**src/rtl/intr_pkg.sv**
```systemverilog
// rtl/intr_pkg.sv - shared types and defaults for the interrupt conditioner
package intr_pkg;

    typedef enum logic [1:0] {
        IDLE    = 2'd0,
        PULSE   = 2'd1,
        HOLDOFF = 2'd2
    } ch_state_e;

    localparam int DEF_N_CH            = 8;
    localparam int DEF_SYNC_STAGES     = 2;
    localparam int DEF_DEBOUNCE_CYCLES = 4;
    localparam int DEF_PULSE_CYCLES    = 2;
    localparam int DEF_HOLDOFF_CYCLES  = 8;

    // Counter width for a count of 'value' cycles, never narrower than one bit.
    function automatic int cnt_width(input int value);
        return (value < 2) ? 1 : $clog2(value);
    endfunction

endpackage

```
**src/rtl/intr_channel.sv**
```systemverilog
// rtl/intr_channel.sv - one channel: synchronizer, debounce, pulse FSM, pending and overrun
module intr_channel
    import intr_pkg::*;
#(
    parameter int SYNC_STAGES     = DEF_SYNC_STAGES,
    parameter int DEBOUNCE_CYCLES = DEF_DEBOUNCE_CYCLES,
    parameter int PULSE_CYCLES    = DEF_PULSE_CYCLES,
    parameter int HOLDOFF_CYCLES  = DEF_HOLDOFF_CYCLES
) (
    input  logic clk,
    input  logic reset,
    input  logic req_in,
    input  logic enable,
    input  logic clr_overrun,
    output logic intr_out,
    output logic pending,
    output logic overrun
);

    localparam int DW = cnt_width(DEBOUNCE_CYCLES);
    localparam int PW = cnt_width(PULSE_CYCLES);
    localparam int HW = cnt_width(HOLDOFF_CYCLES);

    localparam logic [DW-1:0] DB_LAST = DW'(DEBOUNCE_CYCLES - 1);
    localparam logic [PW-1:0] P_LAST  = PW'(PULSE_CYCLES - 1);
    localparam logic [HW-1:0] H_LAST  = HW'(HOLDOFF_CYCLES - 1);

    logic [SYNC_STAGES-1:0] sync_q;
    logic                   s;
    logic                   f_q;
    logic [DW-1:0]          cnt_q;
    ch_state_e              state_q;
    logic [PW-1:0]          pcnt_q;
    logic [HW-1:0]          hcnt_q;
    logic                   intr_q;
    logic                   pend_q;
    logic                   ovr_q;
    logic                   evt;
    logic                   pend_d;

    assign s = sync_q[SYNC_STAGES-1];

    always_ff @(posedge clk or negedge reset) begin
        if (!reset) begin
            sync_q <= '0;
        end else begin
            sync_q <= {sync_q[SYNC_STAGES-2:0], req_in};
        end
    end

    always_ff @(posedge clk or negedge reset) begin
        if (!reset) begin
            f_q   <= 1'b0;
            cnt_q <= '0;
        end else if (s == f_q) begin
            cnt_q <= '0;
        end else if (cnt_q == DB_LAST) begin
            f_q   <= s;
            cnt_q <= '0;
        end else begin
            cnt_q <= cnt_q + 1'b1;
        end
    end

    // An event is the edge on which the filtered level is about to rise.
    assign evt = s && !f_q && (cnt_q == DB_LAST) && enable;

    // Queue contents while busy: a held event survives only while enabled.
    assign pend_d = (pend_q && enable) || evt;

    always_ff @(posedge clk or negedge reset) begin
        if (!reset) begin
            state_q <= IDLE;
            pcnt_q  <= '0;
            hcnt_q  <= '0;
            intr_q  <= 1'b0;
            pend_q  <= 1'b0;
            ovr_q   <= 1'b0;
        end else begin
            ovr_q <= (evt && pend_q) || (ovr_q && !clr_overrun);
            case (state_q)
                IDLE: begin
                    pend_q <= 1'b0;
                    if (evt) begin
                        state_q <= PULSE;
                        pcnt_q  <= P_LAST;
                        intr_q  <= 1'b1;
                    end
                end
                PULSE: begin
                    pend_q <= pend_d;
                    if (pcnt_q == '0) begin
                        state_q <= HOLDOFF;
                        hcnt_q  <= H_LAST;
                        intr_q  <= 1'b0;
                    end else begin
                        pcnt_q <= pcnt_q - 1'b1;
                    end
                end
                HOLDOFF: begin
                    if (hcnt_q == '0) begin
                        // An event arriving on the expiry edge is served at once.
                        pend_q <= 1'b0;
                        if (pend_d) begin
                            state_q <= PULSE;
                            pcnt_q  <= P_LAST;
                            intr_q  <= 1'b1;
                        end else begin
                            state_q <= IDLE;
                        end
                    end else begin
                        pend_q <= pend_d;
                        hcnt_q <= hcnt_q - 1'b1;
                    end
                end
                default: begin
                    state_q <= IDLE;
                    intr_q  <= 1'b0;
                    pend_q  <= 1'b0;
                end
            endcase
        end
    end

    assign intr_out = intr_q;
    assign pending  = pend_q;
    assign overrun  = ovr_q;

endmodule

```
**src/rtl/intr_conditioner.sv**
```systemverilog
// rtl/intr_conditioner.sv - conditions N_CH raw request lines into CPU interrupt pulses
module intr_conditioner
    import intr_pkg::*;
#(
    parameter int N_CH            = DEF_N_CH,
    parameter int SYNC_STAGES     = DEF_SYNC_STAGES,
    parameter int DEBOUNCE_CYCLES = DEF_DEBOUNCE_CYCLES,
    parameter int PULSE_CYCLES    = DEF_PULSE_CYCLES,
    parameter int HOLDOFF_CYCLES  = DEF_HOLDOFF_CYCLES
) (
    input  logic            clk,
    input  logic            reset,
    input  logic [N_CH-1:0] req_in,
    input  logic [N_CH-1:0] enable,
    input  logic [N_CH-1:0] clr_overrun,
    output logic [N_CH-1:0] intr_out,
    output logic [N_CH-1:0] pending,
    output logic [N_CH-1:0] overrun
);

    for (genvar i = 0; i < N_CH; i++) begin : g_ch
        intr_channel #(
            .SYNC_STAGES     (SYNC_STAGES),
            .DEBOUNCE_CYCLES (DEBOUNCE_CYCLES),
            .PULSE_CYCLES    (PULSE_CYCLES),
            .HOLDOFF_CYCLES  (HOLDOFF_CYCLES)
        ) u_ch (
            .clk         (clk),
            .reset       (reset),
            .req_in      (req_in[i]),
            .enable      (enable[i]),
            .clr_overrun (clr_overrun[i]),
            .intr_out    (intr_out[i]),
            .pending     (pending[i]),
            .overrun     (overrun[i])
        );
    end

endmodule

```
**config.mk**
```make
export PLATFORM = asap7
export DESIGN_NAME = intr_conditioner
export DESIGN_NICKNAME = d
export VERILOG_FILES = /design/src/rtl/intr_pkg.sv /design/src/rtl/intr_channel.sv /design/src/rtl/intr_conditioner.sv
export SDC_FILE = /design/constraint.sdc
export NUM_CORES = 1
export LEC_CHECK = 0
export ABC_AREA = 1
export BUFFER_PORTS_ARGS = -buffer_cell BUFx2_ASAP7_75t_R
export CORE_ASPECT_RATIO = 0.5
export CORE_MARGIN = 1.5
export CORE_UTILIZATION = 25
export CORNER = BC
export DETAILED_ROUTE_END_ITERATION = 6
export MAX_ROUTING_LAYER = M5
export PLACE_DENSITY_LB_ADDON = 0.08
export SYNTH_ARGS = -nofsm -noshare
export SYNTH_HDL_FRONTEND = slang
export SYNTH_SLANG_ARGS = --single-unit
```
**constraint.sdc**
```tcl
# times in ps, capacitances in fF
create_clock -name clk -period 150 [get_ports clk]
set_input_delay 7.5 -clock clk [delete_from_list [all_inputs] [get_ports clk]]
set_output_delay 7.5 -clock clk [all_outputs]
set_load 10 [all_outputs]
```
==> load_flow_metrics.sql, run 1 <==
INSERT INTO impl_metrics (metric_group, metric, value, unit) VALUES
('outcome', 'result_of_the_run', 'finished with violations', ''),
('outcome', 'violations', 'setup timing', ''),
('yosys', 'largest_cells_by_area_after_synthesis', 'DFFASRHQNx1_ASAP7_75t_R, NAND2x1_ASAP7_75t_R, OAI21x1_ASAP7_75t_R, INVx1_ASAP7_75t_R, NOR2x1_ASAP7_75t_R', ''),
('detailed_routing', 'routed_via_density', '5.34', ''),
('yosys', 'synth-main-ff-cell', 'DFFASRHQNx1_ASAP7_75t_R', ''),
('final_layout', 'num-nets-final', '964', ''),
('detailed_routing', 'drt_first_pass_iters', '4', ''),
('critical_path', 'worstPathArrival', '185', 'ps'),
('critical_path', 'cp_max_fo', '4', ''),
('timing', 'finalCritPeriodShare', '1.03', ''),
('critical_path', 'cpMaxStageDelayCell', 'DFFASRHQNx1_ASAP7_75t_R', ''),
('hold_path', 'hp-start', 'enable[4]', ''),
('floorplanning', 'initial_util', '0.257', ''),
('flow_run', 'timing.max_cap.violations', '0', ''),
('timing', 'final-max-slew-violation-count', '0', ''),
('detailed_routing', 'initialDrtViolationCount', '91', ''),
('critical_path', 'crit_chain', 'INVx2 -> NOR2x2 -> NAND2x2 -> NAND2x2 -> BUFx3 -> NOR2x1 -> OR2x2', ''),
('clock_network', 'clk_pin_slew', '15', 'ps'),
('timing', 'timing.fmax', '6500', 'MHz'),
('critical_path', 'regToRegStartpoint', 'g_ch[1].u_ch.state_q[1]', ''),
('critical_path', 'crit_path_start', 'g_ch[1].u_ch.state_q[1]', ''),
('global_routing', 'grt_start_max_net_pins', '32', ''),
('final_layout', 'antennaDiodeCount', '0', ''),
('global_routing', 'gr-total-overflow', '0', ''),
('global_routing', 'grtUsageTotal', '0.0537', ''),
('hold_path', 'worst_hold_path_ep', 'g_ch[4].u_ch.overrun', ''),
('place', 'pre_cts_slack', '-5.14', 'ps'),
('detailed_routing', 'num_vias', '5665', ''),
('timing', 'setup_violations', '4', ''),
('yosys', 'synth_top_cell_by_area', 'DFFASRHQNx1_ASAP7_75t_R', ''),
('floorplanning', 'die_y', '16.0', 'um'),
('clock_network', 'cts_made_buffers', '9', ''),
('detailed_routing', 'finalWirelength', '1.49', 'mm'),
('critical_path', 'critPathMostFrequentCell', 'NAND2x2_ASAP7_75t_R', ''),
('global_routing', 'grt_first_pass_wirelength', '2.53', 'mm'),
('timing', 'setup_slack', '-3.90', 'ps'),
('timing', 'layout_min_cycle_time', '154', 'ps'),
('timing', 'finalClockSkew', '3.19', 'ps'),
('yosys', 'number_of_distinct_standard_cells_referenced_by_the_synthesized_netlist', '25', ''),
('final_layout', 'syn_to_final_growth', '36.1', '%'),
('place', 'io_buffers', '49', ''),
('critical_path', 'timing.rr.end', 'g_ch[1].u_ch.hcnt_q[0]', ''),
('clock_network', 'clk_path_buf_depth', '2', ''),
('critical_path', 'critical_path.n_buffers_inverters', '2', ''),
('critical_path', 'slowest_cell_delay_on_critical_path', '56', 'ps'),
('yosys', 'synth.yosys.seq_area_share', '0.503', ''),
('critical_path', 'regToRegSetupSlack', '-4', 'ps'),
('detailed_routing', 'wl_m3', '771', 'um'),
('yosys', 'synth.yosys.warnings', '1', ''),
('floorplanning', 'core.rowCount', '47', ''),
('yosys', 'netlist.area_leader.share', '0.503', ''),
('timing', 'slew-limit-headroom', '0.804', ''),
('final_layout', 'layout.filler_cells', '1666', ''),
('critical_path', 'crit_path_start_kind', 'flip-flop', ''),
('floorplanning', 'io_pins', '50', ''),
('critical_path', 'critical_path.top_delay_family', 'simple AND/OR/NAND/NOR gates', ''),
('detailed_routing', 'highest-signal-layer', 'M5', ''),
('clock_network', 'cts.sink_count', '112', ''),
('floorplanning', 'fp.dieArea', '463', 'um^2'),
('timing', 'timing.setup.tns', '-9.34', 'ps'),
('yosys', 'synth.ff_latch_count', '112', ''),
('detailed_routing', 'drcViolationCount', '0', ''),
('detailed_routing', 'm4_length', '49', 'um'),
('yosys', 'synth_area_per_cell', '0.142', 'um^2'),
('critical_path', 'worst_ep_required_time', '181', 'ps'),
('critical_path', 'worstSetupPathType', 'flip-flop to flip-flop', ''),
('critical_path', 'timing.reg2reg.worst_path_depth', '7', ''),
('place', 'gpl.final_weighted_congestion', '0.552', ''),
('yosys', 'ys_top_cells_by_count', 'DFFASRHQNx1_ASAP7_75t_R, INVx1_ASAP7_75t_R, NAND2x1_ASAP7_75t_R', ''),
('hold_path', 'min_delay_path_depth', '4', ''),
('detailed_routing', 'detail_route.wl_per_cell', '1.40', 'um');
==> worst min-delay path, delay by kind of cell <==
kind            cells  cell delay [ps]
buf+inv             3               38
compound gates      1               16
==> how the worst max path moves through the flow <==
stage,to,slack [ps],depth (start not counted)
final,g_ch[1].u_ch.hcnt_q[0],-4,7
after global routing,g_ch[1].u_ch.hcnt_q[0],-10,7
after CTS,g_ch[1].u_ch.hcnt_q[1],-4,7
after detailed placement,g_ch[1].u_ch.hcnt_q[1],-5,7
after global placement,g_ch[1].u_ch.hcnt_q[1],-5,7
after floorplan,g_ch[1].u_ch.hcnt_q[1],-6,7
==> cell families (layout without fill, tap and decap cells) <==
kind of cell | after synthesis | after routing | synth area share
flip-flops | 112 | 112 | 0.503
AND/OR/NAND/NOR | 188 | 188 | 0.218
buffers and inverters | 161 | 400 | 0.102
other | 1 | 112 | 0.000518
XOR/XNOR | 8 | 8 | 0.0152
AO/OA/AOI/OAI | 123 | 123 | 0.161
==> where the power goes <==
group	internal (W)	leakage (nW)	total, W	switching (W)
Clock	0.000441	2.27	0.000829	0.000388
Combinational	0.00163	44.5	0.00346	0.00183
Sequential	0.00157	12.9	0.00188	0.000310
Total	0.00364	59.7	0.00617	0.00252
==> through the flow <==
step,std cells,total power [W],utilization,area (um^2),hold slack [ps]
2_1_floorplan,704,0.00428,-,89.2,-9.40
3_3_place_gp,934,0.00505,0.310,102,8.61
3_5_place_dp,934,0.00505,0.310,102,8.65
4_1_cts,1036,0.00603,0.339,111,1.19
5_1_grt,1061,0.00644,0.349,115,3.24
6_report,1061,0.00617,0.349,115,5.52
==> registers in the layout (all words and copies together), names as in the netlist <==
signal and flops:
g_ch.u_ch.cnt_q 16, g_ch.u_ch.sync_q 16, g_ch.u_ch.pcnt_q 8, g_ch.u_ch.intr_out 8, g_ch.u_ch.f_q 8, g_ch.u_ch.overrun 8
g_ch.u_ch.pending 8, g_ch.u_ch.hcnt_q 24, g_ch.u_ch.state_q 16
==> layout by cell type (no fill, tap or decap) <==
cell type / Yosys / final
NOR2x1_ASAP7_75t_R: 36 / 34
NAND3x1_ASAP7_75t_R: 16 / 12
AO22x1_ASAP7_75t_R: 6 / 6
NAND2x1_ASAP7_75t_R: 78 / 74
BUFx3_ASAP7_75t_R: 0 / 129
INVx4_ASAP7_75t_R: 1 / 1
NAND2x2_ASAP7_75t_R: 1 / 5
AND3x4_ASAP7_75t_R: 0 / 1
AO21x1_ASAP7_75t_R: 18 / 18
INVx3_ASAP7_75t_R: 7 / 8
NOR2x2_ASAP7_75t_R: 12 / 14
INVx2_ASAP7_75t_R: 15 / 24
INVx1_ASAP7_75t_R: 108 / 99
OR2x2_ASAP7_75t_R: 7 / 7
AND3x1_ASAP7_75t_R: 23 / 22
TIEHIx1_ASAP7_75t_R: 1 / 112
AO32x1_ASAP7_75t_R: 1 / 1
DFFASRHQNx1_ASAP7_75t_R: 112 / 112
BUFx2_ASAP7_75t_R: 24 / 121
BUFx8_ASAP7_75t_R: 0 / 11
BUFx6f_ASAP7_75t_R: 0 / 5
AND2x2_ASAP7_75t_R: 15 / 12
OA21x2_ASAP7_75t_R: 24 / 24
XNOR2x2_ASAP7_75t_R: 8 / 8
AND2x4_ASAP7_75t_R: 0 / 3
AOI21x1_ASAP7_75t_R: 19 / 19
OAI21x1_ASAP7_75t_R: 53 / 53
NAND3x2_ASAP7_75t_R: 0 / 4
BUFx12_ASAP7_75t_R: 0 / 2
OAI22x1_ASAP7_75t_R: 1 / 1
OA211x2_ASAP7_75t_R: 1 / 1
==> layout make-up <==
| type | instances | area (um^2) | share of cell area |
|---|---|---|---|
| flip-flops and latches | 112 | 42.5 | 0.370 |
| multi-input cells | 319 | 34.4 | 0.300 |
| repair buffers | 253 | 20.7 | 0.180 |
| inverters | 131 | 6.33 | 0.0551 |
| tie cells | 112 | 4.90 | 0.0427 |
| well taps | 118 | 3.44 | 0.0300 |
| clock buffers | 15 | 2.54 | 0.0221 |
| clock inverters | 1 | 0.0729 | 0.000635 |
==> timing repair <==
action,4_1_cts,5_1_grt
resized for setup,4,21
setup endpoints to repair,24,42
setup buffers,15,25
hold endpoints to repair,61,0
pin swaps,18,51
hold buffers,71,0
==> per-layer routing <==
layer,GRT usage,vias to the layer above
M3,0.0850,102
M2,0.0881,3145
M1,-,2366
M7,-,-
M6,-,0
M5,0.0141,0
M4,0.0140,52
Power figures use the tool's default switching activity.
==> run 2, diff against run 1 <==
--- a/config.mk
+++ b/config.mk
@@ -16,4 +16,6 @@
 export PLACE_DENSITY_LB_ADDON = 0.08
 export SYNTH_ARGS = -nofsm -noshare
 export SYNTH_HDL_FRONTEND = slang
+export SYNTH_HIERARCHICAL = 1
+export SYNTH_MINIMUM_KEEP_SIZE = 0
 export SYNTH_SLANG_ARGS = --single-unit
==> run 2 against run 1 <==
  * Synthesized cell count fell by 4.2%
  * Critical path type unchanged
  * The run still ends with setup timing unresolved
  * Highest routed layer unchanged
  * Global-route usage is 0.19 points lower
  * Worst setup slack improved by 0.061 ps
  * Power grew 0.90%
  * First-iteration DRC count shrank 20%
==> load_flow_metrics.sql, run 2 <==
INSERT INTO impl_metrics (metric_group, metric, value, unit) VALUES
('final_layout', 'largest_reg_flops', '24', ''),
('final_layout', 'antennaDiodeCount', '0', ''),
('global_routing', 'grtUsageTotal', '0.0519', ''),
('timing', 'finalClockSkew', '3.09', 'ps'),
('timing', 'final-max-slew-violation-count', '0', ''),
('outcome', 'result_of_the_run', 'finished with violations', ''),
('critical_path', 'worstPathArrival', '186', 'ps'),
('yosys', 'yosys.area_share.xor_xnor', '0.0152', ''),
('yosys', 'number_of_distinct_standard_cells_referenced_by_the_synthesized_netlist', '19', ''),
('yosys', 'async_flop_share', '1.00', ''),
('timing', 'layout_min_cycle_time', '154', 'ps'),
('detailed_routing', 'finalWirelength', '1.40', 'mm'),
('global_routing', 'first_global_vias', '5452', ''),
('global_routing', 'grt_first_pass_wirelength', '2.42', 'mm'),
('final_layout', 'layout.filler_cells', '1631', ''),
('flow_run', 'timing.max_cap.violations', '0', ''),
('final_layout', 'postLayoutCellArea', '114', 'um^2'),
('hold_path', 'hp-start', 'enable[3]', ''),
('critical_path', 'cpMaxStageDelayCell', 'DFFASRHQNx1_ASAP7_75t_R', ''),
('final_layout', 'multi_input_comb_area', '35.2', 'um^2'),
('yosys', 'ys_top_cells_by_count', 'DFFASRHQNx1_ASAP7_75t_R, INVx1_ASAP7_75t_R, OAI21x1_ASAP7_75t_R', ''),
('final_layout', 'most-common-layout-cells', 'BUFx2_ASAP7_75t_R, DFFASRHQNx1_ASAP7_75t_R, TIEHIx1_ASAP7_75t_R', ''),
('hold_path', 'worst_hold_path_ep', 'g_ch[3].u_ch/overrun', ''),
('yosys', 'synth-main-ff-cell', 'DFFASRHQNx1_ASAP7_75t_R', ''),
('floorplanning', 'core.rowCount', '47', ''),
('yosys', 'post_synth_and_or_nand_nor_area_fraction', '0.236', ''),
('yosys', 'synth.ff_latch_count', '112', ''),
('clock_network', 'clk_path_buf_depth', '2', ''),
('clock_network', 'clock-root-buffer', 'BUFx8_ASAP7_75t_R', ''),
('timing', 'timing.fmax', '6500', 'MHz'),
('timing', 'final_hold_violation_count', '0', ''),
('clock_network', 'cts_max_level', '3', ''),
('timing', 'setup_violations', '15', ''),
('critical_path', 'cp_max_fo', '4', ''),
('timing', 'setup_slack', '-3.84', 'ps'),
('detailed_routing', 'drcViolationCount', '0', ''),
('detailed_routing', 'antenna_violating_nets_post_route', '0', ''),
('place', 'io_buffers', '49', ''),
('critical_path', 'timing.reg2reg.worst_path_depth', '8', ''),
('pwr', 'power-per-cell-area', '54600', 'mW/mm^2'),
('final_layout', 'num-nets-final', '941', ''),
('detailed_routing', 'routed_via_density', '5.37', ''),
('critical_path', 'worst_ep_required_time', '182', 'ps'),
('detailed_routing', 'drt_first_pass_iters', '2', ''),
('floorplanning', 'io_pins', '50', ''),
('floorplanning', 'die_x', '29.0', 'um'),
('clock_network', 'cts_made_buffers', '9', ''),
('global_routing', 'grt_start_max_net_pins', '45', ''),
('yosys', 'syn_inst', '568', ''),
('final_layout', 'mostFrequentLayoutCell', 'BUFx2_ASAP7_75t_R', ''),
('hold_path', 'min_delay_path_depth', '4', ''),
('yosys', 'synth.yosys.warnings', '40', ''),
('yosys', 'synth_area', '84.6', 'um^2'),
('floorplanning', 'fp.dieArea', '464', 'um^2'),
('critical_path', 'regToRegSetupSlack', '-4', 'ps'),
('final_layout', 'largest-register', 'g_ch.u_ch/hcnt_q', ''),
('floorplanning', 'fp.coreArea', '330', 'um^2'),
('timing', 'hold_ws', '3.86', 'ps'),
('clock_network', 'clk_pin_slew', '16', 'ps'),
('final_layout', 'drive_gt1_frac', '0.434', ''),
('yosys', 'largest_cells_by_area_after_synthesis', 'DFFASRHQNx1_ASAP7_75t_R, OAI21x1_ASAP7_75t_R, NAND2x2_ASAP7_75t_R, INVx1_ASAP7_75t_R, NAND2x1_ASAP7_75t_R', ''),
('floorplanning', 'die_y', '16.0', 'um'),
('place', 'dpl.hpwl', '1.05', 'mm'),
('place', 'detailed_place.area', '105', 'um^2'),
('critical_path', 'worstSetupEndpointType', 'flip-flop', ''),
('yosys', 'synth-compound-area-share', '0.164', ''),
('yosys', 'synthMostInstantiatedCell', 'DFFASRHQNx1_ASAP7_75t_R', ''),
('pwr', 'leakage', '59.1', 'nW'),
('place', 'gpl.final_weighted_congestion', '0.559', ''),
('yosys', 'synth_top_cell_by_area', 'DFFASRHQNx1_ASAP7_75t_R', ''),
('detailed_routing', 'initialDrtViolationCount', '73', ''),
('floorplanning', 'initial_util', '0.257', ''),
('timing', 'worstMarginPinSlew', '85.0', 'ps'),
('critical_path', 'worstSetupPathType', 'flip-flop to flip-flop', ''),
('clock_network', 'clk-insertion-delay-late', '45', 'ps'),
('pwr', 'vdd.ir_drop.worst', '9.76', 'mV'),
('critical_path', 'crit_chain', 'INVx4 -> NOR2x2 -> OAI21x1 -> INVx3 -> NOR2x2 -> INVx4 -> OAI21x1 -> AOI21x1', ''),
('timing', 'finalCritPeriodShare', '1.03', ''),
('detailed_routing', 'num_vias', '5578', ''),
('clock_network', 'cts.sink_count', '112', ''),
('critical_path', 'regToRegStartpoint', 'g_ch[4].u_ch/state_q[0]', ''),
('critical_path', 'timing.rr.end', 'g_ch[4].u_ch/hcnt_q[1]', ''),
('yosys', 'largest_family_of_logic_cells_by_synthesized_area', 'simple AND/OR/NAND/NOR gates', ''),
('critical_path', 'slowest_cell_delay_on_critical_path', '57', 'ps'),
('final_layout', 'syn_to_final_growth', '34.9', '%'),
('hold_path', 'min-delay-path-class', 'primary input to flip-flop', ''),
('timing', 'slew-limit-headroom', '0.734', ''),
('yosys', 'synth_area_per_cell', '0.149', 'um^2'),
('yosys', 'netlist.area_leader.share', '0.502', ''),
('detailed_routing', 'detail_route.wl_per_cell', '1.35', 'um'),
('global_routing', 'gr-total-overflow', '0', ''),
('outcome', 'violations', 'setup timing', ''),
('timing', 'grt_setup_unrepaired', 'yes', ''),
('clock_network', 'tritoncts_clock_tree', 'built', ''),
('critical_path', 'crit_path_start_kind', 'flip-flop', ''),
('yosys', 'synth.yosys.seq_area_share', '0.502', ''),
('final_layout', 'final-seq-area', '42.5', 'um^2'),
('yosys', 'synthAdderAreaFrac', '0', '');
[run 2: cell types whose count changed after synthesis, sizes merged, moves of 3 or more]
cell	previous run	this run
INV	131	128
TIEHI	1	8
AO22	6	0
BUF	30	0
AOI21	19	16
NAND3	16	8
AO32	1	8
OAI21	53	56
NOR2	48	56
AO21	18	24
OR2	7	0
[run 2: timing repair]
item	CTS	global route
pin swaps	28	17
hold buffers	74	1
setup endpoints to repair	32	46
setup buffers	5	5
endpoints found under the hold margin	135	1
cloned	0	0
resized for setup	3	5
[run 2: worst max-delay path by stage]
| stage | end | from | slack, ps |
|---|---|---|---|
| finish | g_ch[4].u_ch/hcnt_q[1] | g_ch[4].u_ch/state_q[0] | -4 |
| CTS | g_ch[4].u_ch/hcnt_q[1] | g_ch[4].u_ch/state_q[0] | -4 |
| global placement | g_ch[4].u_ch/hcnt_q[1] | g_ch[4].u_ch/state_q[0] | -3 |
| global route | g_ch[4].u_ch/hcnt_q[1] | g_ch[4].u_ch/state_q[0] | -9 |
| detailed placement | g_ch[0].u_ch/hcnt_q[1] | g_ch[0].u_ch/state_q[0] | -4 |
| floorplan | g_ch[0].u_ch/hcnt_q[1] | g_ch[0].u_ch/state_q[0] | -1 |
[run 2: layer usage]
metal / up-vias / wire length [um] / global-route usage
M7: - / 0 / -
M6: 0 / 0 / -
M5: 0 / 51 / 0.0124
M4: 59 / 56 / 0.0188
M3: 96 / 698 / 0.0800
M2: 3094 / 590 / 0.0835
M1: 2329 / - / -
[run 2: where the power goes]
group,total [W],switching [W],internal (W),leakage (nW)
sequential,0.00190,0.000338,0.00156,12.9
clock,0.000816,0.000404,0.000412,2.22
combinational,0.00351,0.00196,0.00155,44.0
[run 2: stage by stage]
step / TNS (ps) / worst slack [ps] / cells / util / total power, W
final: -21.1 / -3.84 / 1038 / 0.346 / 0.00622
after detailed placement: -18.2 / -3.66 / 937 / 0.319 / 0.00539
after floorplan: -10.1 / -1.25 / 672 / - / 0.00452
after global placement: -11.9 / -2.67 / 937 / 0.319 / 0.00539
after global routing: -207 / -9.09 / 1038 / 0.346 / 0.00649
after CTS: -38.0 / -4.01 / 1032 / 0.344 / 0.00628
[run 2: critical path, delay by kind of cell, from the launching register on]
kind / cells / cell delay (ps)
DFF: 1 / 57
AOI/OAI and AO/OA: 3 / 38
buffers and inverters: 3 / 27
and+or+nand+nor: 2 / 19
[run 2: area by class of cell]
type	count	share of cell area
clock buffers	13	0.0201
clock inverters	3	0.00230
inverters	128	0.0601
multi-input cells	320	0.308
flip-flops and latches	112	0.372
well taps	118	0.0302
tie cells	112	0.0430
repair buffers	232	0.164
[run 2: logic make-up after synthesis]
logic type | count (synthesis)
other | 8
DFF | 112
and+or+nand+nor | 184
AOI/OAI and AO/OA | 128
buffers and inverters | 128
xor gates and xnor gates | 8
==> run 3, diff against run 2 <==
--- a/config.mk
+++ b/config.mk
@@ -9,8 +9,9 @@
 export BUFFER_PORTS_ARGS = -buffer_cell BUFx2_ASAP7_75t_R
 export CORE_ASPECT_RATIO = 0.5
 export CORE_MARGIN = 1.5
-export CORE_UTILIZATION = 25
+export CORE_UTILIZATION = 55
 export CORNER = BC
+export CTS_CLUSTER_DIAMETER = 15
 export DETAILED_ROUTE_END_ITERATION = 6
 export MAX_ROUTING_LAYER = M5
 export PLACE_DENSITY_LB_ADDON = 0.08
==> run 3 against run 2 <==
  * Register-to-register slack got worse by 3 ps
  * The run still ends with setup timing unresolved
  * Via count increased by 1.7%
  * Sequential power about the same
  * Cell area decreased by 2.2%
  * Critical path type unchanged
  * Worst hold slack got worse by 2.2 ps
  * Non-clock buffer count increased by 3
  * First-iteration DRC count increased by 40%
  * Largest cell class unchanged
==> load_flow_metrics.sql, run 3 (synthesized netlist as in run 2, its figures left out) <==
INSERT INTO impl_metrics (metric_group, metric, value, unit) VALUES
('outcome', 'result_of_the_run', 'finished with violations', ''),
('outcome', 'violations', 'setup timing', ''),
('critical_path', 'regToRegSetupSlack', '-7', 'ps'),
('timing', 'setup_violations', '27', ''),
('final_layout', 'drive_gt1_frac', '0.438', ''),
('pwr', 'power.share.sequential', '0.319', ''),
('floorplanning', 'die_x', '20.5', 'um'),
('pwr', 'leakage', '58.1', 'nW'),
('global_routing', 'first_global_vias', '5649', ''),
('pwr', 'net-switching-power', '0.00268', 'W'),
('floorplanning', 'fp.coreArea', '151', 'um^2'),
('place', 'placed_cells_incl_taps', '872', ''),
('final_layout', 'num-nets-final', '944', ''),
('final_layout', 'largest_reg_flops', '24', ''),
('floorplanning', 'core.rowCount', '32', ''),
('critical_path', 'worstSetupPathType', 'flip-flop to flip-flop', ''),
('critical_path', 'worstPathArrival', '196', 'ps'),
('timing', 'worstMarginPinSlew', '63.2', 'ps'),
('timing', 'grt_setup_unrepaired', 'yes', ''),
('timing', 'final_hold_violation_count', '0', ''),
('final_layout', 'largest-register', 'g_ch.u_ch/hcnt_q', ''),
('global_routing', 'grtUsageTotal', '0.0941', ''),
('clock_network', 'tritoncts_clock_tree', 'built', ''),
('clock_network', 'clk_pin_slew', '24', 'ps'),
('pwr', 'power.clock.fraction', '0.093', ''),
('global_routing', 'gr-total-overflow', '0', ''),
('clock_network', 'cts_made_buffers', '9', ''),
('critical_path', 'worst_ep_required_time', '188', 'ps'),
('clock_network', 'cts.sink_count', '112', ''),
('critical_path', 'timing.rr.end', 'g_ch[4].u_ch/hcnt_q[1]', ''),
('clock_network', 'cts_max_level', '3', ''),
('timing', 'timing.fmax', '6360', 'MHz'),
('timing', 'final-max-slew-violation-count', '0', ''),
('floorplanning', 'initial_util', '0.559', ''),
('floorplanning', 'fp.dieArea', '242', 'um^2'),
('final_layout', 'stdcell_count', '984', ''),
('timing', 'finalCritPeriodShare', '1.05', ''),
('detailed_routing', 'finalWirelength', '1.35', 'mm'),
('place', 'io_buffers', '49', ''),
('floorplanning', 'die_y', '11.8', 'um'),
('global_routing', 'grt_start_max_net_pins', '33', ''),
('critical_path', 'regToRegStartpoint', 'g_ch[4].u_ch/state_q[0]', ''),
('pwr', 'p_sw_frac', '0.449', ''),
('critical_path', 'timing.reg2reg.worst_path_depth', '8', ''),
('place', 'dpl.hpwl', '993', 'um'),
('detailed_routing', 'drt_first_pass_iters', '2', ''),
('floorplanning', 'io_pins', '50', ''),
('timing', 'setup_slack', '-7.27', 'ps'),
('flow_run', 'timing.max_cap.violations', '0', ''),
('detailed_routing', 'initialDrtViolationCount', '102', ''),
('critical_path', 'worst_setup_path_endpoint', 'g_ch[4].u_ch/hcnt_q[1]', ''),
('pwr', 'p_int', '0.00328', 'W'),
('clock_network', 'clk-insertion-delay-late', '50', 'ps'),
('hold_path', 'min-delay-path-class', 'primary input to flip-flop', ''),
('final_layout', 'antennaDiodeCount', '0', ''),
('critical_path', 'worstSetupEndpointType', 'flip-flop', ''),
('clock_network', 'clk_path_buf_depth', '2', ''),
('detailed_routing', 'drcViolationCount', '0', ''),
('global_routing', 'grt_first_pass_wirelength', '2.37', 'mm'),
('pwr', 'power-per-cell-area', '53400', 'mW/mm^2'),
('critical_path', 'cp_max_fo', '4', ''),
('final_layout', 'syn_to_final_growth', '31.9', '%'),
('pwr', 'vdd.ir_drop.worst', '11.6', 'mV'),
('final_layout', 'most-common-layout-cells', 'BUFx2_ASAP7_75t_R, DFFASRHQNx1_ASAP7_75t_R, TIEHIx1_ASAP7_75t_R', ''),
('timing', 'finalClockSkew', '4.38', 'ps'),
('detailed_routing', 'antenna_violating_nets_post_route', '0', ''),
('timing', 'layout_min_cycle_time', '157', 'ps'),
('critical_path', 'crit_path_start_kind', 'flip-flop', ''),
('pwr', 'p_comb_frac', '0.588', ''),
('clock_network', 'clock-root-buffer', 'BUFx4_ASAP7_75t_R', ''),
('timing', 'slew-limit-headroom', '0.803', ''),
('detailed_routing', 'num_vias', '5671', ''),
('detailed_routing', 'detail_route.wl_per_cell', '1.37', 'um'),
('final_layout', 'postLayoutCoreUtil', '0.738', ''),
('place', 'gpl.final_weighted_congestion', '0.576', ''),
('critical_path', 'crit_path_start', 'g_ch[4].u_ch/state_q[0]', ''),
('detailed_routing', 'routed_via_density', '5.76', ''),
('final_layout', 'mostFrequentLayoutCell', 'BUFx2_ASAP7_75t_R', '');
run 3: what timing repair did:
action | CTS | global route
setup buffers | 10 | 1
endpoints found under the hold margin | 50 | 1
endpoints found under the setup margin | 42 | 49
gates resized for setup | 4 | 9
pin swaps | 24 | 10
hold buffers | 87 | 1
run 3: worst min-delay path by stage:
| stage | startpoint | cells after the start | slack [ps] | to |
|---|---|---|---|---|
| floorplan | reset | 0 | -9 | g_ch[0].u_ch/cnt_q[0] |
| global placement | req_in[3] | 1 | 9 | g_ch[3].u_ch/sync_q[0] |
| detailed placement | req_in[2] | 1 | 9 | g_ch[2].u_ch/sync_q[0] |
| CTS | req_in[1] | 5 | 0.2 | g_ch[1].u_ch/sync_q[0] |
| global route | req_in[5] | 5 | 0.06 | g_ch[5].u_ch/sync_q[0] |
| finish | req_in[1] | 5 | 2 | g_ch[1].u_ch/sync_q[0] |
run 3: cell type report:
cell class	instances	area, um^2
tie	112	4.90
fill	795	39.6
timing repair buffer	235	18.9
clock inverter	3	0.233
clock buffer	10	1.15
multi-input combinational	320	35.2
tap	64	1.87
inverter	128	6.93
sequential	112	42.5
run 3: routing by layer:
metal | wire, um | part of all wire | GRT usage | vias to the layer above
M1 | - | - | - | 2332
M2 | 525 | 0.39 | 0.152 | 3152
M3 | 716 | 0.53 | 0.162 | 151
M4 | 66 | 0.049 | 0.0212 | 36
M5 | 39 | 0.029 | 0.0150 | 0
M6 | 0 | 0 | - | 0
M7 | 0 | 0 | - | -
run 3: worst max-delay path: stages (launching register included):
cell                     delay, ps
DFFASRHQNx1_ASAP7_75t_R         59
INVx4_ASAP7_75t_R               10
NOR2x2_ASAP7_75t_R               9
OAI21x1_ASAP7_75t_R             18
INVx3_ASAP7_75t_R               11
NOR2x2_ASAP7_75t_R               9
INVx4_ASAP7_75t_R                7
OAI21x1_ASAP7_75t_R             11
AOI21x1_ASAP7_75t_R              9
run 3: metrics by stage:
stage	worst slack, ps	total power [W]	area [um^2]	hold slack, ps	setup TNS (ps)
after floorplan	-1.25	0.00452	89.2	-9.40	-10.1
after CTS	-6.90	0.00596	111	0.217	-85.3
final	-7.27	0.00596	112	1.71	-85.4
after global routing	-10.5	0.00619	112	0.0628	-271
after global placement	-1.83	0.00527	103	8.58	-8.03
after detailed placement	-3.99	0.00531	103	8.64	-39.1
run 3: power by group through the flow:
stage,Combinational (W),Clock [W],Sequential [W]
floorplan,0.00253,0,0.00199
global placement,0.00334,0,0.00193
detailed placement,0.00338,0,0.00194
CTS,0.00350,0.000565,0.00190
global route,0.00367,0.000594,0.00192
finish,0.00350,0.000557,0.00190
